This design was run with a modified .lib file in place of the original IHP SG13G2 PDK's. Gate delays, capacitances and power were changed (see the excerpt below), so these are not the results of the original IHP SG13G2. The PDK's .lef, .gds and wire RC files are unchanged.

===== config.mk =====
export PLATFORM = ihp-sg13g2
export DESIGN_NAME = weight_loader
export DESIGN_NICKNAME = d
export VERILOG_FILES = /design/src/rtl/weight_loader.sv
export SDC_FILE = /design/constraint.sdc
export NUM_CORES = 1
export LEC_CHECK = 0
export ABC_AREA = 1
export BUFFER_PORTS_ARGS = -buffer_cell sg13g2_buf_4
export CAP_MARGIN = 10
export CORE_AREA = 25 25 356 359
export DETAILED_ROUTE_END_ITERATION = 10
export DIE_AREA = 0 0 381 384
export LIB_FILES = /design/modified/sg13g2_stdcell_typ_1p20V_25C.lib
export PLACE_DENSITY = 0.75
export SLEW_MARGIN = 0
export SYNTH_ARGS = -nofsm -noshare
export SYNTH_HDL_FRONTEND = slang
export SYNTH_SLANG_ARGS = --single-unit

===== constraint.sdc =====
create_clock -name clk -period 2.1 [get_ports clk]
set_clock_uncertainty 0.1 [all_clocks]
set_input_delay 0.21 -clock clk [delete_from_list [all_inputs] [get_ports clk]]
set_output_delay 0.21 -clock clk [all_outputs]
set_load 0.05 [all_outputs]

===== src/rtl/weight_loader.sv =====
// Streams 512-bit beats into a banked weight buffer: each bank address is filled
// by G consecutive beats, each beat enabling one group of 8 banks.
module weight_loader #(
    parameter int X_PE       = 16,
    parameter int X_MESH     = 16,
    parameter int ADDR_LEN   = 16,
    parameter int DATA_LEN   = 64,
    parameter int BUFFER_NUM = 8 * X_PE * X_MESH / DATA_LEN
) (
    input  logic                  clk,
    input  logic                  rst,
    input  logic                  cfg_start,
    input  logic [ADDR_LEN-1:0]   cfg_base_addr,
    input  logic [ADDR_LEN-1:0]   cfg_len,
    input  logic                  s_valid,
    input  logic [DATA_LEN*8-1:0] s_data,
    output logic                  s_ready,
    output logic [DATA_LEN*8-1:0] data_wr,
    output logic [ADDR_LEN-1:0]   wr_addr,
    output logic [BUFFER_NUM-1:0] wr_en,
    output logic                  busy,
    output logic                  done
);

    localparam int G  = BUFFER_NUM / 8;
    localparam int GW = (G > 1) ? $clog2(G) : 1;
    localparam logic [GW-1:0] G_LAST = GW'(G - 1);

    typedef enum logic [1:0] {
        IDLE = 2'd0,
        LOAD = 2'd1,
        DONE = 2'd2
    } state_t;

    state_t                state_r, state_nx_s;
    logic [GW-1:0]         grp_r, grp_nx_s;
    logic [ADDR_LEN-1:0]   addr_r, addr_nx_s;
    logic [ADDR_LEN-1:0]   cnt_r, cnt_nx_s;
    logic [ADDR_LEN-1:0]   len_r, len_nx_s;
    logic [DATA_LEN*8-1:0] data_nx_s, data_wr_r;
    logic [ADDR_LEN-1:0]   waddr_nx_s, wr_addr_r;
    logic [BUFFER_NUM-1:0] wen_nx_s, wr_en_r;
    logic                  s_ready_r, busy_r, done_r;
    logic                  accept_s;

    // FSM state register
    always_ff @(posedge clk) begin
        if (rst) begin
            state_r <= IDLE;
        end else begin
            state_r <= state_nx_s;
        end
    end

    // Next-state, counter update and write-port decode
    always_comb begin
        state_nx_s = state_r;
        grp_nx_s   = grp_r;
        addr_nx_s  = addr_r;
        cnt_nx_s   = cnt_r;
        len_nx_s   = len_r;
        data_nx_s  = data_wr_r;
        waddr_nx_s = wr_addr_r;
        wen_nx_s   = {BUFFER_NUM{1'b0}};
        accept_s   = s_valid && s_ready_r;

        case (state_r)
            IDLE: begin
                if (cfg_start) begin
                    len_nx_s   = cfg_len;
                    addr_nx_s  = cfg_base_addr;
                    grp_nx_s   = {GW{1'b0}};
                    cnt_nx_s   = {ADDR_LEN{1'b0}};
                    state_nx_s = (cfg_len == {ADDR_LEN{1'b0}}) ? DONE : LOAD;
                end else begin
                    state_nx_s = IDLE;
                end
            end
            LOAD: begin
                if (accept_s) begin
                    data_nx_s  = s_data;
                    waddr_nx_s = addr_r;
                    for (int g = 0; g < G; g++) begin
                        if (grp_r == GW'(g)) begin
                            wen_nx_s[8*g +: 8] = 8'hFF;
                        end else begin
                            wen_nx_s[8*g +: 8] = 8'h00;
                        end
                    end
                    // Last group of an address: wrap group, step address (mod 2^ADDR_LEN)
                    if (grp_r == G_LAST) begin
                        grp_nx_s  = {GW{1'b0}};
                        addr_nx_s = addr_r + ADDR_LEN'(1);
                        cnt_nx_s  = cnt_r + ADDR_LEN'(1);
                        if (cnt_r == len_r - ADDR_LEN'(1)) begin
                            state_nx_s = DONE;
                        end else begin
                            state_nx_s = LOAD;
                        end
                    end else begin
                        grp_nx_s = grp_r + GW'(1);
                    end
                end else begin
                    state_nx_s = LOAD;
                end
            end
            DONE: begin
                state_nx_s = IDLE;
            end
            default: begin
                state_nx_s = IDLE;
            end
        endcase
    end

    // Counters and registered outputs; status flags follow the next state
    always_ff @(posedge clk) begin
        if (rst) begin
            grp_r     <= {GW{1'b0}};
            addr_r    <= {ADDR_LEN{1'b0}};
            cnt_r     <= {ADDR_LEN{1'b0}};
            len_r     <= {ADDR_LEN{1'b0}};
            data_wr_r <= {(DATA_LEN*8){1'b0}};
            wr_addr_r <= {ADDR_LEN{1'b0}};
            wr_en_r   <= {BUFFER_NUM{1'b0}};
            s_ready_r <= 1'b0;
            busy_r    <= 1'b0;
            done_r    <= 1'b0;
        end else begin
            grp_r     <= grp_nx_s;
            addr_r    <= addr_nx_s;
            cnt_r     <= cnt_nx_s;
            len_r     <= len_nx_s;
            data_wr_r <= data_nx_s;
            wr_addr_r <= waddr_nx_s;
            wr_en_r   <= wen_nx_s;
            s_ready_r <= (state_nx_s == LOAD);
            busy_r    <= (state_nx_s != IDLE);
            done_r    <= (state_nx_s == DONE);
        end
    end

    assign s_ready = s_ready_r;
    assign data_wr = data_wr_r;
    assign wr_addr = wr_addr_r;
    assign wr_en   = wr_en_r;
    assign busy    = busy_r;
    assign done    = done_r;

endmodule


===== ihp-sg13g2_excerpts/config.mk =====
# From ihp-sg13g2/config.mk (excerpt)
# The design's config.mk overrides what is set with ?=.
export DONT_USE_CELLS += \
sg13g2_lgcp_1 \
sg13g2_sighold \
sg13g2_slgcp_1 \
sg13g2_dfrbp_2
export IO_PLACER_V ?= Metal2
export IO_PLACER_H ?= Metal3
export CORE_MARGIN ?= 17.5
export PLACE_DENSITY ?= 0.65
export MIN_ROUTING_LAYER    ?= Metal2
export MAX_ROUTING_LAYER    ?= Metal5

===== ihp-sg13g2_excerpts/tech.lef =====
# From ihp-sg13g2/lef/sg13g2_tech.lef (excerpt)
LAYER Metal2
  TYPE ROUTING ;
  DIRECTION VERTICAL ;
  PITCH 0.48 ;
  WIDTH 0.20 ;
END Metal2
LAYER Metal3
  TYPE ROUTING ;
  DIRECTION HORIZONTAL ;
  PITCH 0.42 ;
  WIDTH 0.20 ;
END Metal3
LAYER Metal4
  TYPE ROUTING ;
  DIRECTION VERTICAL ;
  PITCH 0.48 ;
  WIDTH 0.20 ;
END Metal4
LAYER Metal5
  TYPE ROUTING ;
  DIRECTION HORIZONTAL ;
  PITCH 0.42 ;
  WIDTH 0.20 ;
END Metal5
# From ihp-sg13g2/lef/sg13g2_stdcell.lef (excerpt)
SITE CoreSite
  CLASS CORE ;
  SIZE 0.48 BY 3.78 ;
END CoreSite

===== ihp-sg13g2_excerpts/setRC.tcl =====
# From ihp-sg13g2/setRC.tcl (excerpt)
# Resistance in kohm and capacitance in pF, per um of wire. Final timing uses extracted values instead.
set_layer_rc -layer Metal2 -resistance 2.53519E-03 -capacitance 1.69121E-04
set_layer_rc -layer Metal3 -resistance 1.54329E-03 -capacitance 1.82832E-04
set_layer_rc -layer Metal4 -resistance 6.31424E-04 -capacitance 1.66454E-04
set_layer_rc -layer Metal5 -resistance 6.84051E-04 -capacitance 8.57431E-05
set_wire_rc -signal -resistance 2.07259E-03 -capacitance 1.73072E-04
set_wire_rc -clock -resistance 2.48603E-03 -capacitance 1.44812E-04

===== ihp-sg13g2_excerpts/modified/cells.lib =====
/* Modified .lib (not the original IHP SG13G2 values) */
/* An excerpt, not the whole library; the values are the modified ones that the flow read. It holds,
   for a selection of cell families, the type with the most total area after synthesis of the first
   run. Some cells of the worst setup path after synthesis of the first run are included. Delay
   tables are given for some arcs of that path, cut to the rows and columns near its slews and
   loads. Further tables are examples, with their first few index points only. Everything else is
   left out. */
/* /design/modified/sg13g2_stdcell_typ_1p20V_25C.lib (modified) */
library (sg13g2_stdcell_typ_1p20V_25C) {
  delay_model : table_lookup;
  capacitive_load_unit (1,pf);
  leakage_power_unit : "1pW";
  time_unit : "1ns";
  voltage_unit : "1V";
  input_threshold_pct_fall : 50;
  input_threshold_pct_rise : 50;
  nom_voltage : 1.2;
  output_threshold_pct_fall : 50;
  output_threshold_pct_rise : 50;
  slew_lower_threshold_pct_fall : 20;
  slew_lower_threshold_pct_rise : 20;
  slew_upper_threshold_pct_fall : 80;
  slew_upper_threshold_pct_rise : 80;
  power_lut_template (POWER_7x7ds1) {
    variable_1 : input_transition_time;
    variable_2 : total_output_net_capacitance;
  }
  lu_table_template (TIMING_DELAY_7x7ds1) {
    variable_1 : input_net_transition;
    variable_2 : total_output_net_capacitance;
  }
  power_lut_template (passive_POWER_7x1ds1) {
    variable_1 : input_transition_time;
  }
  cell (sg13g2_a21oi_1) {
    area : 9.072;
    cell_leakage_power : 60.6728;
    pin (Y) {
      direction : "output";
      function : "!((A1*A2)+B1)";
      timing () {
        related_pin : "A1";
        timing_sense : negative_unate;
        timing_type : combinational;
        cell_rise (TIMING_DELAY_7x7ds1) {
          index_1 ("0.0186, 0.0966");
          index_2 ("0.001, 0.0234, 0.039");
          values ( \
            "0.041281, 0.157259, 0.236488", \
            "0.0639301, 0.185823, 0.265425" \
          );
        }
      }
    }
    pin (A1) {
      direction : "input";
      capacitance : 0.00379754;
      rise_capacitance : 0.00376226;
      fall_capacitance : 0.00383282;
    }
    pin (A2) {
      direction : "input";
      capacitance : 0.00384236;
      rise_capacitance : 0.00390073;
      fall_capacitance : 0.00378398;
    }
    pin (B1) {
      direction : "input";
      capacitance : 0.00362665;
      rise_capacitance : 0.00371549;
      fall_capacitance : 0.00353782;
    }
  }
  cell (sg13g2_and2_1) {
    area : 9.072;
    cell_leakage_power : 112.84;
    pin (X) {
      direction : "output";
      function : "(A*B)";
      timing () {
        related_pin : "A";
        timing_sense : positive_unate;
        timing_type : combinational;
        cell_rise (TIMING_DELAY_7x7ds1) {
          index_1 ("0.0186, 0.0966");
          index_2 ("0.001, 0.0234");
          values ( \
            "0.0616567, 0.125626", \
            "0.0915931, 0.156468" \
          );
        }
      }
    }
    pin (A) {
      direction : "input";
      capacitance : 0.00282224;
      rise_capacitance : 0.00282425;
      fall_capacitance : 0.00282022;
    }
    pin (B) {
      direction : "input";
      capacitance : 0.00281509;
      rise_capacitance : 0.00287434;
      fall_capacitance : 0.00275584;
    }
  }
  cell (sg13g2_buf_1) {
    area : 7.2576;
    cell_leakage_power : 56.2617;
    pin (X) {
      direction : "output";
      function : "A";
      timing () {
        related_pin : "A";
        timing_sense : positive_unate;
        timing_type : combinational;
        cell_rise (TIMING_DELAY_7x7ds1) {
          index_1 ("0.0186, 0.0966, 0.174");
          index_2 ("0.001, 0.0234, 0.039");
          values ( \
            "0.0606351, 0.140684, 0.193847", \
            "0.101229, 0.182058, 0.235307", \
            "0.126621, 0.20835, 0.261498" \
          );
        }
      }
      internal_power () {
        related_pin : "A";
        rise_power (POWER_7x7ds1) {
          index_1 ("0.0186, 0.0966, 0.174");
          index_2 ("0.001, 0.0234");
          values ( \
            "0.00394295, 0.00422585", \
            "0.0037557, 0.00398759", \
            "0.00378192, 0.00395202" \
          );
        }
      }
    }
    pin (A) {
      direction : "input";
      capacitance : 0.00235393;
      rise_capacitance : 0.00238444;
      fall_capacitance : 0.00232341;
    }
  }
  cell (sg13g2_dfrbpq_1) {
    area : 48.9888;
    cell_leakage_power : 423.728;
    pin (Q) {
      direction : "output";
      function : "IQ";
      timing () {
        related_pin : "CLK";
        timing_sense : non_unate;
        timing_type : rising_edge;
        cell_rise (TIMING_DELAY_7x7ds1) {
          index_1 ("0.0186, 0.0966");
          index_2 ("0.0234, 0.039, 0.0648");
          values ( \
            "0.274729, 0.328441, 0.41756", \
            "0.32203, 0.375886, 0.464561" \
          );
        }
      }
    }
    pin (CLK) {
      direction : "input";
      capacitance : 0.00265889;
      rise_capacitance : 0.00285058;
      fall_capacitance : 0.00243526;
      internal_power () {
        rise_power (passive_POWER_7x1ds1) {
          index_1 ("0.0186, 0.0966, 0.174");
          values ( \
            "0.0102735, 0.00991427, 0.00993882" \
          );
        }
      }
    }
    pin (D) {
      direction : "input";
      capacitance : 0.00136284;
      rise_capacitance : 0.00135315;
      fall_capacitance : 0.00137253;
    }
    pin (RESET_B) {
      direction : "input";
      capacitance : 0.00488319;
      rise_capacitance : 0.00489273;
      fall_capacitance : 0.00487524;
    }
    ff (IQ,IQN) {
      clear : "RESET_B'";
      clocked_on : "CLK";
      next_state : "D";
    }
  }
  cell (sg13g2_inv_1) {
    area : 5.4432;
    cell_leakage_power : 30.2415;
    pin (Y) {
      direction : "output";
      function : "!(A)";
      timing () {
        related_pin : "A";
        timing_sense : negative_unate;
        timing_type : combinational;
        cell_rise (TIMING_DELAY_7x7ds1) {
          index_1 ("0.0186, 0.0966");
          index_2 ("0.001, 0.0234");
          values ( \
            "0.01748, 0.0721624", \
            "0.0338584, 0.108272" \
          );
        }
      }
    }
    pin (A) {
      direction : "input";
      capacitance : 0.0030395;
      rise_capacitance : 0.00309435;
      fall_capacitance : 0.00298465;
    }
  }
  cell (sg13g2_nand2_1) {
    area : 7.2576;
    cell_leakage_power : 32.4982;
    pin (Y) {
      direction : "output";
      function : "!(A*B)";
      timing () {
        related_pin : "A";
        timing_sense : negative_unate;
        timing_type : combinational;
        cell_fall (TIMING_DELAY_7x7ds1) {
          index_1 ("0.0186, 0.0966, 0.174");
          index_2 ("0.001, 0.0234");
          values ( \
            "0.0355762, 0.146488", \
            "0.0624588, 0.195407", \
            "0.0776118, 0.237414" \
          );
        }
      }
    }
    pin (A) {
      direction : "input";
      capacitance : 0.00331882;
      rise_capacitance : 0.00336679;
      fall_capacitance : 0.00327085;
    }
    pin (B) {
      direction : "input";
      capacitance : 0.00342484;
      rise_capacitance : 0.00356043;
      fall_capacitance : 0.00328923;
    }
  }
  cell (sg13g2_nor2_1) {
    area : 7.2576;
    cell_leakage_power : 34.8279;
    pin (Y) {
      direction : "output";
      function : "!(A+B)";
      timing () {
        related_pin : "B";
        timing_sense : negative_unate;
        timing_type : combinational;
        cell_rise (TIMING_DELAY_7x7ds1) {
          index_1 ("0.0186, 0.0966");
          index_2 ("0.001, 0.0234");
          values ( \
            "0.028355, 0.134307", \
            "0.0466546, 0.16255" \
          );
        }
        cell_fall (TIMING_DELAY_7x7ds1) {
          index_1 ("0.0966, 0.174, 0.3294");
          index_2 ("0.001, 0.0234");
          values ( \
            "0.0345572, 0.0958248", \
            "0.0436349, 0.123326", \
            "0.0550954, 0.164447" \
          );
        }
      }
      internal_power () {
        related_pin : "B";
        rise_power (POWER_7x7ds1) {
          index_1 ("0.0186, 0.0966, 0.174");
          index_2 ("0.001, 0.0234");
          values ( \
            "0.0015888, 0.00188597", \
            "0.00152947, 0.00170581", \
            "0.00163907, 0.00169008" \
          );
        }
      }
    }
    pin (A) {
      direction : "input";
      capacitance : 0.00270621;
      rise_capacitance : 0.00268084;
      fall_capacitance : 0.00273157;
    }
    pin (B) {
      direction : "input";
      capacitance : 0.00259796;
      rise_capacitance : 0.00266357;
      fall_capacitance : 0.00253235;
    }
  }
  cell (sg13g2_nor3_1) {
    area : 9.072;
    pin (Y) {
      direction : "output";
      function : "!(A+B+C)";
      timing () {
        related_pin : "C";
        timing_sense : negative_unate;
        timing_type : combinational;
        cell_rise (TIMING_DELAY_7x7ds1) {
          index_1 ("0.0186, 0.0966");
          index_2 ("0.001, 0.0234, 0.039");
          values ( \
            "0.043976, 0.204722, 0.314014", \
            "0.0639424, 0.228256, 0.337976" \
          );
        }
      }
    }
    pin (A) {
      direction : "input";
      capacitance : 0.00267977;
      rise_capacitance : 0.00264342;
      fall_capacitance : 0.00271612;
    }
    pin (B) {
      direction : "input";
      capacitance : 0.00268981;
      rise_capacitance : 0.00268126;
      fall_capacitance : 0.00269837;
    }
    pin (C) {
      direction : "input";
      capacitance : 0.0025799;
      rise_capacitance : 0.0026488;
      fall_capacitance : 0.00251099;
    }
  }
  cell (sg13g2_o21ai_1) {
    area : 9.072;
    cell_leakage_power : 59.5208;
    pin (Y) {
      direction : "output";
      function : "!((A1+A2)*B1)";
      timing () {
        related_pin : "A1";
        timing_sense : negative_unate;
        timing_type : combinational;
        cell_rise (TIMING_DELAY_7x7ds1) {
          index_1 ("0.0186, 0.0966");
          index_2 ("0.001, 0.0234");
          values ( \
            "0.0808782, 0.270589", \
            "0.115371, 0.309799" \
          );
        }
      }
    }
    pin (A1) {
      direction : "input";
      capacitance : 0.00306811;
      rise_capacitance : 0.0031524;
      fall_capacitance : 0.00298382;
    }
    pin (A2) {
      direction : "input";
      capacitance : 0.00303995;
      rise_capacitance : 0.00321006;
      fall_capacitance : 0.00286983;
    }
    pin (B1) {
      direction : "input";
      capacitance : 0.00292076;
      rise_capacitance : 0.00300265;
      fall_capacitance : 0.00283887;
    }
  }
  cell (sg13g2_tiehi) {
    area : 7.2576;
    cell_leakage_power : 30.775;
    pin (L_HI) {
      direction : "output";
      function : "1";
    }
  }
  cell (sg13g2_xnor2_1) {
    area : 14.5152;
    cell_leakage_power : 130.494;
    pin (Y) {
      direction : "output";
      function : "!(A^B)";
      timing () {
        related_pin : "A";
        timing_sense : non_unate;
        timing_type : combinational;
        cell_rise (TIMING_DELAY_7x7ds1) {
          index_1 ("0.0186, 0.0966");
          index_2 ("0.001, 0.0234");
          values ( \
            "0.0609236, 0.208785", \
            "0.0917703, 0.244813" \
          );
        }
      }
    }
    pin (A) {
      direction : "input";
      capacitance : 0.00590288;
      rise_capacitance : 0.00593773;
      fall_capacitance : 0.00586803;
    }
    pin (B) {
      direction : "input";
      capacitance : 0.00534273;
      rise_capacitance : 0.00536509;
      fall_capacitance : 0.00532036;
    }
  }
}

Results with the modified .lib:
# The excerpt's cells in the synthesized netlist of the first run
[synth_cells_by_type] cell_type="dfrbpq_1" n=585 area_um2=28658.4
[synth_cells_by_type] cell_type="nor2_1" n=1198 area_um2=8694.6
[synth_cells_by_type] cell_type="nor3_1" n=596 area_um2=5406.9
[synth_cells_by_type] cell_type="buf_1" n=230 area_um2=1669.2
[synth_cells_by_type] cell_type="inv_1" n=61 area_um2=332.0
[synth_cells_by_type] cell_type="a21oi_1" n=16 area_um2=145.2
[synth_cells_by_type] cell_type="nand2_1" n=15 area_um2=108.9
[synth_cells_by_type] cell_type="xnor2_1" n=4 area_um2=58.1
[synth_cells_by_type] cell_type="and2_1" n=2 area_um2=18.1
[synth_cells_by_type] cell_type="o21ai_1" n=1 area_um2=9.1
[synth_cells_by_type] cell_type="tiehi" n=1 area_um2=7.3
[synth_cells_by_type] cell_type="other types (16)" n=85 area_um2=1017.5
[synth_cells_by_type] cell_type="all cells" n=2794 area_um2=46125.3

# Slew, load and delay along the worst setup path after synthesis of the first run
# Ideal clock, no wire load.
[synth_path_start] path_type="reg-to-reg" launch_clk_at_ns=0.0000
[synth_arcs] cell_type="dfrbpq_1" pins="CLK->Q" edge_in_out="rise->rise" input_transition_ns=0.0000 load_cap_pF=0.0558 cell_delay_ns=0.3751 out_arrival_ns=0.3751
[synth_arcs] cell_type="inv_1" pins="A->Y" edge_in_out="rise->fall" input_transition_ns=0.2887 load_cap_pF=0.0025 cell_delay_ns=0.0589 out_arrival_ns=0.4340
[synth_arcs] cell_type="nor2_1" pins="B->Y" edge_in_out="fall->rise" input_transition_ns=0.0463 load_cap_pF=0.0028 cell_delay_ns=0.0435 out_arrival_ns=0.4775
[synth_arcs] cell_type="buf_2" pins="A->X" edge_in_out="rise->rise" input_transition_ns=0.0526 load_cap_pF=0.0242 cell_delay_ns=0.1321 out_arrival_ns=0.6096
[synth_arcs] cell_type="nand2_1" pins="A->Y" edge_in_out="rise->fall" input_transition_ns=0.0745 load_cap_pF=0.0023 cell_delay_ns=0.0623 out_arrival_ns=0.6719
[synth_arcs] cell_type="buf_1" pins="A->X" edge_in_out="fall->fall" input_transition_ns=0.0434 load_cap_pF=0.0222 cell_delay_ns=0.1412 out_arrival_ns=0.8131
[synth_arcs] cell_type="inv_1" pins="A->Y" edge_in_out="fall->rise" input_transition_ns=0.0933 load_cap_pF=0.0024 cell_delay_ns=0.0377 out_arrival_ns=0.8508
[synth_arcs] cell_type="buf_1" pins="A->X" edge_in_out="rise->rise" input_transition_ns=0.0287 load_cap_pF=0.0170 cell_delay_ns=0.1230 out_arrival_ns=0.9739
[synth_arcs] cell_type="buf_1" pins="A->X" edge_in_out="rise->rise" input_transition_ns=0.0955 load_cap_pF=0.0261 cell_delay_ns=0.1906 out_arrival_ns=1.1645
[synth_arcs] cell_type="buf_1" pins="A->X" edge_in_out="rise->rise" input_transition_ns=0.1400 load_cap_pF=0.0266 cell_delay_ns=0.2078 out_arrival_ns=1.3723
[synth_arcs] cell_type="nor2_1" pins="B->Y" edge_in_out="rise->fall" input_transition_ns=0.1432 load_cap_pF=0.0025 cell_delay_ns=0.0449 out_arrival_ns=1.4172
[synth_arcs] cell_type="nor3_1" pins="C->Y" edge_in_out="fall->rise" input_transition_ns=0.0486 load_cap_pF=0.0014 cell_delay_ns=0.0542 out_arrival_ns=1.4714
[synth_path_end] t_arrival_ns=1.4714 t_required_ns=1.8440 setup_slack_ns=0.3725

Results with the modified .lib:
==> summary.md, run 1 <==
| Metric | Value |
|---|---|
| Max Cap Violations | `0` |
| Die ar. | `around 150000 sq um` |
| DR iter-0 viols | `between 2000 and 3000` |
| Routability cong. | `around 0.66` |
| HP Start | `rst` |
| # nets final | `roughly 5800` |
| Clock Sinks | `approximately 590` |
| Row Count | `slightly below 90` |
| Gate power share | `0.162` |
| Register area share after synthesis | `0.621` |
| Core region area | `around 110000 sq um` |
| Dpl hpwl | `roughly 140 mm` |
| Violated checks | `max-fanout violations` |
| Clock power share | `0.295` |
| R2R Path End | `addr_r[15]$_SDFFE_PP0P_` |
| CP Max Fanout | `8` |
| Initial Util | `0.425` |
| Max-fanout violation count | `1` |
| Total grt overflow | `0` |
| Die H | `~380 um` |
| Status | `finished with violations` |
| P_leak | `approximately 1400 nW` |
| Post-Syn Area | `46100 sq um` |
| Sw frac | `0.248` |
| H-tree depth | `4` |
| Library cells used by synthesis | `27` |
| Share of cells above drive strength 1 | `0.247` |
| Area grow syn2layout | `75.6%` |
| Worst slew margin | `0.865` |
| Crit share post-route | `0.937` |
| Top cells by area, synth | `dfrbpq_1 62%, nor2_1 19%, nor3_1 12%` |
| Post-CTS setup buffers | `0` |
| P_int | `between 20 and 25 mW` |
| Final Slew Violations | `0` |
| Filler Cells Inserted | `just over 4000` |
| Pwr per Cell Area | `about 350 nW/um^2` |
| Final ANT Viol Nets | `0` |
| DIE WIDTH | `381 um` |
| Vias in the first global route | `29600` |
| Hold EP | `data_wr[59]$_SDFFE_PP0P_` |
| Worst Setup Start Kind | `input pin` |
| Clock Tree Buf Depth | `3` |
| Sw power | `6.99 mW` |
| Hold Path Cell Cnt | `3` |
| Multi-input gate area | `~15000 sq um` |
| Global-route wire length before repair | `~270 mm` |
| CTS tree | `built` |
| Synthesized area per cell | `roughly 17 sq um` |
| Worst Path Required | `2.25 ns` |
| Antenna violations before repair | `3` |
| Sequential share of power | `0.543` |
| Wirelength per Cell | `37.7 um` |
| Total number of vias | `approximately 30000` |
| RSZ-0062 raised after global routing | `no` |
| Fin crit period | `1.97 ns` |
| Flop2flop setup slack | `about 0.18 ns` |
| Maximum vdd drop | `approximately 5.8 mV` |
| CTS buffer count | `91` |
| Worst-skew pair later-pin latency | `between 0.4 and 0.5 ns` |
| Slew @ Worst Pin | `0.339 ns` |
| Worst Hold Class | `in -> reg` |
| F_max | `between 500 and 600 MHz` |
| R2r worst-path depth | `19` |
| Most common cell in the netlist | `nor2_1` |
| Final WL | `roughly 200 mm` |
| Setup crit end kind | `register` |
| TAP cells | `0` |
| Worst EP arrival | `between 2 and 2.5 ns` |
| Synthesis-stage register bit count | `585` |
| DRC | `0` |
| Commonest cells post-synth | `1198 x nor2_1, 596 x nor3_1, 585 x dfrbpq_1` |
| Post-Synthesis Cells | `roughly 2800` |
| Fin. Hold Viols | `0` |
| Warnings, synthesis | `1` |
| Largest net degree at the start of global routing | `17` |
| Total GRT Usage | `0.170` |
| Via density | `around 5.7` |
| Clk root buf | `buf_16` |
| Total negative slack | `0 ns` |
| Drt first pass iters | `5` |
| Port Buffer Count | `1110` |
| # setup viols final | `0` |
| Total power | `~28 mW` |
| Top Ports | `1111` |
| Register area | `approximately 29000 sq um` |
| Yosys top cell area share | `0.621` |
| Setup CP Type | `in -> reg` |
| Area leader, netlist | `dfrbpq_1` |
| CTS clk-pin slew, worst paths | `0.03 ns` |
| Primary FF master, synth | `dfrbpq_1` |
| Worst reg2reg path startpoint | `addr_r[1]$_SDFFE_PP0P_` |
==> power by group through the flow <==
stage	Clock, mW	Combinational (mW)	Sequential (mW)
6_report	8.31	4.55	15.3
3_3_place_gp	0	3.70	15.3
5_1_grt	8.67	4.80	15.3
3_5_place_dp	0	3.74	15.3
2_1_floorplan	0	0.909	16.4
4_1_cts	8.17	4.33	15.2
==> layer usage <==
layer   vias up  GRT usage  wire, um
Metal5        -   0.000397       510
Metal4       47     0.0218     16300
Metal3     1714      0.246     80800
Metal2    14500      0.429    100000
Metal1    13800          -         -
==> repair_timing <==
action | CTS | global route
setup endpoints to repair | 0 | 1
hold buffers | 545 | 0
endpoints found under the hold margin | 545 | 0
gates resized for setup | 0 | 2
==> worst max path at each step <==
stage                                 from                        end  slack (ns)  cells past startpoint
finish                             s_valid  data_wr[373]$_SDFFE_PP0P_        0.13                     10
detailed placement  addr_r[1]$_SDFFE_PP0P_    addr_r[15]$_SDFFE_PP0P_        0.19                     19
CTS                 addr_r[1]$_SDFFE_PP0P_    addr_r[15]$_SDFFE_PP0P_        0.15                     19
global placement     len_r[0]$_SDFFE_PP0P_            busy$_SDFF_PP0_        0.28                     17
global route         len_r[0]$_SDFFE_PP0P_            busy$_SDFF_PP0_        0.02                     18
floorplan            state_r[0]$_SDFF_PP0_  data_wr[462]$_SDFFE_PP0P_        0.37                     11
==> logic make-up (layout without fill, tap and decap cells) <==
logic type | Yosys count | count (layout) | synth area share
AO/OA/AOI/OAI | 35 | 35 | 0.00829
AND/OR/NAND/NOR | 1870 | 1870 | 0.324
other | 1 | 587 | 0.000157
buffers and inverters | 299 | 2167 | 0.0454
XOR/XNOR | 4 | 4 | 0.00126
flip-flops | 585 | 585 | 0.621
==> flip-flops by register name (all words and copies together) (netlist names) <==
name     flops
wr_addr     16
len_r       16
state_r      2
wr_en        4
grp_r        2
busy         1
data_wr    512
addr_r      16
cnt_r       16
==> worst max-delay path, cell delays in order <==
cell and delay [ns]:
dlygate4sd3_1 0.48, buf_4 0.12, nand2_1 0.08, buf_8 0.14, buf_1 0.17, buf_1 0.27
buf_1 0.21, buf_1 0.25, nor2_1 0.06, nor3_1 0.12
==> placed cells by master (no fill, tap or decap), types with 36 or more instances in the layout <==
master / n
inv_1: 61
nor2_1: 1198
buf_2: 36
dfrbpq_1: 583
buf_1: 292
buf_4: 1114
buf_16: 98
dlygate4sd3_1: 545
tiehi: 585
nor3_1: 596
==> area by class of cell <==
class,count,share of cell area
clock buffer,99,0.0550
timing repair buffer,2003,0.345
sequential,585,0.354
tie,585,0.0524
inverter,65,0.00446
antenna,2,0.000134
multi-input combinational,1909,0.190
==> stage by stage <==
step	util	cell area (sq um)	cells	hold slack [ns]	setup WS [ns]
detailed placement	0.623	67600	4602	0.222	0.191
CTS	0.746	81000	5246	0.0525	0.147
global placement	0.622	67600	4593	0.220	0.277
finish	0.746	81000	5248	0.0894	0.133
global route	0.746	81000	5248	0.0693	0.0203
floorplan	-	50400	3378	0.218	0.373
Note: power is estimated with default switching activity, not from simulation.
==> run 2, diff against run 1 <==
ABC_AREA = not set   (was 1)
CORE_AREA = 25 25 357 360   (was 25 25 356 359)
DIE_AREA = 0 0 382 385   (was 0 0 381 384)
Results with the modified .lib:
==> run 2 against run 1 <==
  * Via count hardly changed
  * Sequential share of layout area increased by 0.16 points
  * Maximum frequency is 1.4% higher
  * Critical endpoint is now data_wr[292]$_SDFFE_PP0P_
  * Power fell by 5.7%
  * The flow still finishes with violations (max-fanout violations)
  * Largest power group unchanged
==> summary.md, run 2 <==
| Metric | Value |
|---|---|
| HP Start | `rst` |
| Top Ports | `between 1000 and 1500` |
| CP Max Fanout | `8` |
| Most common cell in the netlist | `nand2_1` |
| Routability cong. | `about 0.65` |
| Slew @ Worst Pin | `~0.40 ns` |
| Port Buffer Count | `between 1000 and 1500` |
| Post-Syn Area | `about 46000 sq um` |
| Total number of vias | `roughly 30000` |
| Initial Util | `0.422` |
| # setup viols final | `0` |
| Library cells used by synthesis | `33` |
| Register area share after synthesis | `0.617` |
| Most common cell after layout, fill and taps aside | `nand2_1` |
| Sequential share of power | `0.557` |
| Die H | `385 um` |
| Worst Hold Class | `in -> reg` |
| Vias in the first global route | `just under 30000` |
| Setup CP Type | `reg -> reg` |
| Sw power | `about 6 mW` |
| Clk root buf | `buf_16` |
| Critical Path Start | `state_r[1]$_SDFF_PP0_` |
| Routed length on Metal4 | `between 15 and 20 mm` |
| Via density | `roughly 6` |
| Post-CTS setup buffers | `0` |
| RSZ-0062 raised after global routing | `no` |
| Synthesized area per cell | `roughly 17 sq um` |
| Flop2flop setup slack | `roughly 0.16 ns` |
| Wirelength per Cell | `between 30 and 40 um` |
| Fin crit period | `roughly 1.9 ns` |
| Area post-placement | `between 60000 and 70000 sq um` |
| Crit share post-route | `0.924` |
| DR iter-0 viols | `about 2800` |
| Pwr per Cell Area | `329 nW/um^2` |
| Clock Tree Buf Depth | `3` |
| Die ar. | `roughly 150000 sq um` |
| H-tree depth | `4` |
| DR WL Metal3 | `83.8 mm` |
| Clock Sinks | `roughly 590` |
| Violated checks | `max-fanout violations` |
| Worst slew margin | `0.841` |
| Share of cells above drive strength 1 | `0.247` |
| Final Cell Area | `80600 sq um` |
| Antenna violations before repair | `0` |
| Drt first pass iters | `5` |
| DIE WIDTH | `about 380 um` |
| Status | `finished with violations` |
| Total GRT Usage | `0.168` |
| Worst-skew pair later-pin latency | `roughly 0.44 ns` |
| Clock power share | `0.313` |
| Max-fanout violation count | `1` |
| Max FFs per register | `slightly above 500` |
| Worst Setup Start Kind | `register` |
| Final WL | `roughly 200 mm` |
| Primary FF master, synth | `dfrbpq_1` |
| Gate power share | `0.130` |
| Final Slew Violations | `0` |
| Worst Path Required | `2.26 ns` |
| Synthesis-stage register bit count | `585` |
| Post-route Metal2 wirelength | `slightly above 90 mm` |
| # diodes | `0` |
| Post-Synthesis Cells | `between 2000 and 3000` |
| Setup crit end kind | `register` |
| R2r worst-path depth | `7` |
| Sw frac | `0.227` |
| Warnings, synthesis | `1` |
| Commonest cells post-synth | `1118 x nand2_1, 585 x dfrbpq_1, 572 x a21oi_1` |
| Top cells by area, synth | `dfrbpq_1 62%, nand2_1 17%, a21oi_1 11%` |
| Final ANT Viol Nets | `0` |
| Maximum vdd drop | `between 10 and 15 mV` |
| Worst EP arrival | `roughly 2.1 ns` |
| Fin. Hold Viols | `0` |
| P_int | `a little over 20 mW` |
| Area grow syn2layout | `73.5%` |
| Dpl hpwl | `roughly 140 mm` |
| TAP cells | `0` |
| Largest net degree at the start of global routing | `17` |
| Row Count | `88` |
| Total grt overflow | `0` |
| # nets final | `about 5700` |
| Yosys top cell area share | `0.617` |
| Total negative slack | `0 ns` |
| Commonest cells after routing, fill and taps aside | `1118 x nand2_1, 1115 x buf_4, 585 x dfrbpq_1, 585 x tiehi, 572 x a21oi_1` |
| Max Cap Violations | `0` |
| DRC | `0` |
| Area leader, netlist | `dfrbpq_1` |
| Core region area | `roughly 110000 sq um` |
| CTS clk-pin slew, worst paths | `approximately 0.030 ns` |
| Global-route wire length before repair | `between 200 and 300 mm` |
| Worst reg2reg path startpoint | `state_r[1]$_SDFF_PP0_` |
| R2R Path End | `data_wr[292]$_SDFFE_PP0P_` |
| P_leak | `around 1500 nW` |
| CTS buffer count | `91` |
| CTS tree | `built` |
| F_max | `515 MHz` |
| Critical Path End | `data_wr[292]$_SDFFE_PP0P_` |
run 2: cell families (layout without fill, tap and decap cells):
kind of cell    after synthesis  after routing  share of synthesized area
compound gates              616            616                      0.122
xor+xnor                     26             26                    0.00812
buf+inv                     281           2108                     0.0521
flops                       585            585                      0.617
mux                           6              6                    0.00234
other cells                   1            585                   0.000156
simple gates               1234           1234                      0.199
run 2: area by class of cell:
cell class / count / area (sq um)
fillers: 4180 / 29500
flip-flops and latches: 585 / 28700
repair buffers: 1996 / 27800
multi-input cells: 1882 / 15400
clock buffers: 99 / 4450
tie cells: 585 / 4250
inverters: 13 / 70.8
run 2: critical path: stages, from the launching register on:
cell      delay [ns]
dfrbpq_1        0.27
nand2b_1        0.16
nor2_1          0.15
buf_4           0.23
buf_1           0.21
buf_1           0.32
nand2_1         0.21
a21oi_1         0.10
run 2: stage by stage:
step           setup WS (ns)  std cells  hold slack [ns]  power, mW   util
3_3_place_gp           0.324       4514            0.245       17.5  0.611
2_1_floorplan          0.453       3333            0.220       16.3      -
4_1_cts               0.0617       5160           0.0236       26.2  0.732
6_report               0.160       5160            0.110       26.5  0.732
5_1_grt               0.0428       5160           0.0321       27.1  0.732
3_5_place_dp           0.139       4516            0.249       17.6  0.611
run 2: per-layer routing:
layer   share of wire  GRT usage  vias up
Metal1              -          -    13600
Metal3           0.43      0.254     1788
Metal4          0.092     0.0301       23
Metal5         0.0023   0.000710        -
Metal2           0.48      0.404    14600
run 2: worst min-delay path by stage:
stage | endpoint | cells after the start
floorplan | addr_r[1]$_SDFFE_PP0P_ | 2
global placement | data_wr[509]$_SDFFE_PP0P_ | 2
detailed placement | data_wr[75]$_SDFFE_PP0P_ | 2
CTS | cnt_r[15]$_SDFFE_PP0P_ | 3
global route | cnt_r[15]$_SDFFE_PP0P_ | 3
finish | cnt_r[15]$_SDFFE_PP0P_ | 3
run 2: repair_timing:
item	CTS	global route
gates resized for setup	0	4
endpoints found under the setup margin	0	23
hold buffers	545	0
hold endpoints to repair	546	0
run 2: power groups by stage:
stage	clock, mW	sequential [mW]	combinational (mW)
floorplan	0	15.5	0.864
finish	8.31	14.8	3.44
CTS	8.19	14.8	3.26
global placement	0	14.9	2.67
global route	8.69	14.8	3.62
detailed placement	0	14.9	2.69
==> run 3, diff against run 2 <==
clock period = 2.26 ns   (was 2.1 ns; I/O delays follow)
Results with the modified .lib:
==> run 3 against run 2 <==
  * The flow still finishes with violations (max-fanout violations)
  * Sequential cell count stayed put
  * Worst hold slack better by 0.013 ns
  * Combinational power is 7.6% lower
  * Sequential share of layout area is 0.055 points higher
  * Final area is 0.16% lower
  * Sequential power is 7% lower
  * Clock power is 7.3% lower
  * First-iteration DRC count is 2.4% lower
  * Global-route usage is 0.10 points lower
  * Die area stayed put
  * Register-to-register slack better by 0.14 ns
  * Clock-buffer cell count stayed put
  * Critical path type is now in -> reg
==> summary.md, run 3 (synthesis gave the netlist of run 2 again) <==
| Metric | Value |
|---|---|
| Share of cells above drive strength 1 | `0.243` |
| CTS buffer count | `between 90 and 100` |
| Worst Path Required | `2.43 ns` |
| DR iter-0 viols | `2726` |
| Worst Setup Start Kind | `input pin` |
| Port Buffer Count | `1110` |
| Die H | `385 um` |
| Clock Tree Buf Depth | `3` |
| Wirelength per Cell | `37.8 um` |
| Max FFs per register | `around 510` |
| Most used routing layer | `Metal2` |
| Final Slew Violations | `0` |
| Biggest cell delay along the critical path | `between 0.4 and 0.5 ns` |
| # diodes | `0` |
| Final WL | `195 mm` |
| Total power | `24.6 mW` |
| DIE WIDTH | `approximately 380 um` |
| Sw frac | `0.226` |
| CTS clk-pin slew, worst paths | `~0.03 ns` |
| Max Cap Violations | `0` |
| Max-fanout violation count | `1` |
| Clk root buf | `buf_16` |
| Top Ports | `1111` |
| Total number of vias | `around 30000` |
| Final cell count without fillers | `about 5000` |
| Total negative slack | `0 ns` |
| Via density | `approximately 5.8` |
| HP Start | `rst` |
| Worst Hold Class | `in -> reg` |
| Antenna violations before repair | `4` |
| H-tree depth | `4` |
| Violated checks | `max-fanout violations` |
| Worst slew margin | `0.804` |
| CP Max Fanout | `7` |
| Core region area | `between 100000 and 150000 sq um` |
| Slowest cell on crit path | `dlygate4sd3_1` |
| Metal4 Use GR | `0.0305` |
| Final Cell Area | `80500 sq um` |
| Dpl hpwl | `around 140 mm` |
| Placed insts | `4510` |
| Sequential share of power | `0.558` |
| Clock power share | `0.313` |
| Status | `finished with violations` |
| Area grow syn2layout | `73.3%` |
| F_max | `~500 MHz` |
| # nets final | `between 5000 and 6000` |
| Initial Util | `0.422` |
| Row Count | `between 80 and 90` |
| Fin crit period | `roughly 2 ns` |
| Final Core Density | `0.731` |
| Cells along the critical path | `dlygate4sd3_1, buf_4, inv_1, nor2_1, buf_4, buf_2, buf_1, buf_1, nand2_1, a21oi_1` |
| Setup crit end kind | `register` |
| P_int | `~19 mW` |
| Largest net degree at the start of global routing | `17` |
| Vias in the first global route | `roughly 30000` |
| Crit share post-route | `0.882` |
| Global routing usage on Metal2 | `0.402` |
| Maximum vdd drop | `between 7 and 8 mV` |
| Crit-path leading delay family | `buffers and inverters` |
| Final ANT Viol Nets | `0` |
| CTS tree | `built` |
| P_leak | `approximately 1500 nW` |
| Most common cell after layout, fill and taps aside | `nand2_1` |
| DRC | `0` |
| RSZ-0062 raised after global routing | `no` |
| Area post-placement | `roughly 67000 sq um` |
| Clock Sinks | `585` |
| Drt first pass iters | `5` |
| Grt Metal3 use | `0.249` |
| Worst reg2reg path startpoint | `state_r[0]$_SDFF_PP0_` |
| Pwr per Cell Area | `306 nW/um^2` |
| Total GRT Usage | `0.167` |
| Total grt overflow | `0` |
| Worst-skew pair later-pin latency | `approximately 0.43 ns` |
| Gate power share | `0.129` |
| Slew @ Worst Pin | `0.491 ns` |
| Post-CTS setup buffers | `0` |
| WP buf/inv | `7` |
| Worst EP arrival | `2.17 ns` |
| Setup CP Type | `in -> reg` |
| Die ar. | `about 150000 sq um` |
| Fin. Hold Viols | `0` |
| TAP cells | `0` |
| # setup viols final | `0` |
| Commonest cells after routing, fill and taps aside | `1117 x nand2_1, 1114 x buf_4, 585 x dfrbpq_1, 585 x tiehi, 572 x a21oi_1` |
| Sw power | `around 5.6 mW` |
| Global-route wire length before repair | `approximately 270 mm` |
| Routability cong. | `0.655` |
| Critical Path Start | `s_valid` |
-- run 3: cell count changes in the layout (fill, tap and decap cells not counted), sizes merged --
| cell | delta |
|---|---|
| buf | -6 |
-- run 3: worst min-delay path, delay by kind of cell --
kind	cells	cell delay, ns
buf+inv	2	0.34
compound gates	1	0.04
-- run 3: power by group through the flow --
stage	clock network, mW	logic [mW]	registers [mW]
finish	7.70	3.18	13.7
global route	8.05	3.35	13.8
CTS	7.58	3.02	13.7
detailed placement	0	2.50	13.8
global placement	0	2.47	13.8
floorplan	0	0.803	14.4
-- run 3: cell type report --
type,count,area [sq um]
multi-input combinational,1882,15400
clock buffer,99,4450
inverter,13,70.8
fill,4219,29700
tie,585,4250
timing repair buffer,1990,27700
sequential,585,28700
-- run 3: final timing paths --
check                           slack, ns  depth (start not counted)                         to
worst max-delay path                 0.27                         10  data_wr[178]$_SDFFE_PP0P_
worst min register to register       0.26                          2   data_wr[13]$_SDFFE_PP0P_
worst max register to register       0.30                          7  data_wr[337]$_SDFFE_PP0P_
worst min-delay path                 0.12                          3  data_wr[171]$_SDFFE_PP0P_
-- run 3: routing by layer --
metal	wire length, um	share of wire	vias up
Metal5	1200	0.0061	-
Metal4	17400	0.089	38
Metal3	82300	0.42	1670
Metal2	93900	0.48	14700
Metal1	-	-	13600
-- run 3: metrics by stage --
| step | hold slack, ns | setup slack [ns] |
|---|---|---|
| after global placement | 0.246 | 0.247 |
| after CTS | 0.0589 | 0.198 |
| after global routing | 0.0604 | 0.0846 |
| after detailed placement | 0.250 | 0.230 |
| final | 0.123 | 0.266 |
| after floorplan | 0.236 | 0.613 |
-- run 3: what timing repair did --
item / 4_1_cts / 5_1_grt
gates resized for setup: 0 / 1
setup endpoints to repair: 0 / 10
hold buffers: 545 / 0
hold endpoints to repair: 545 / 0
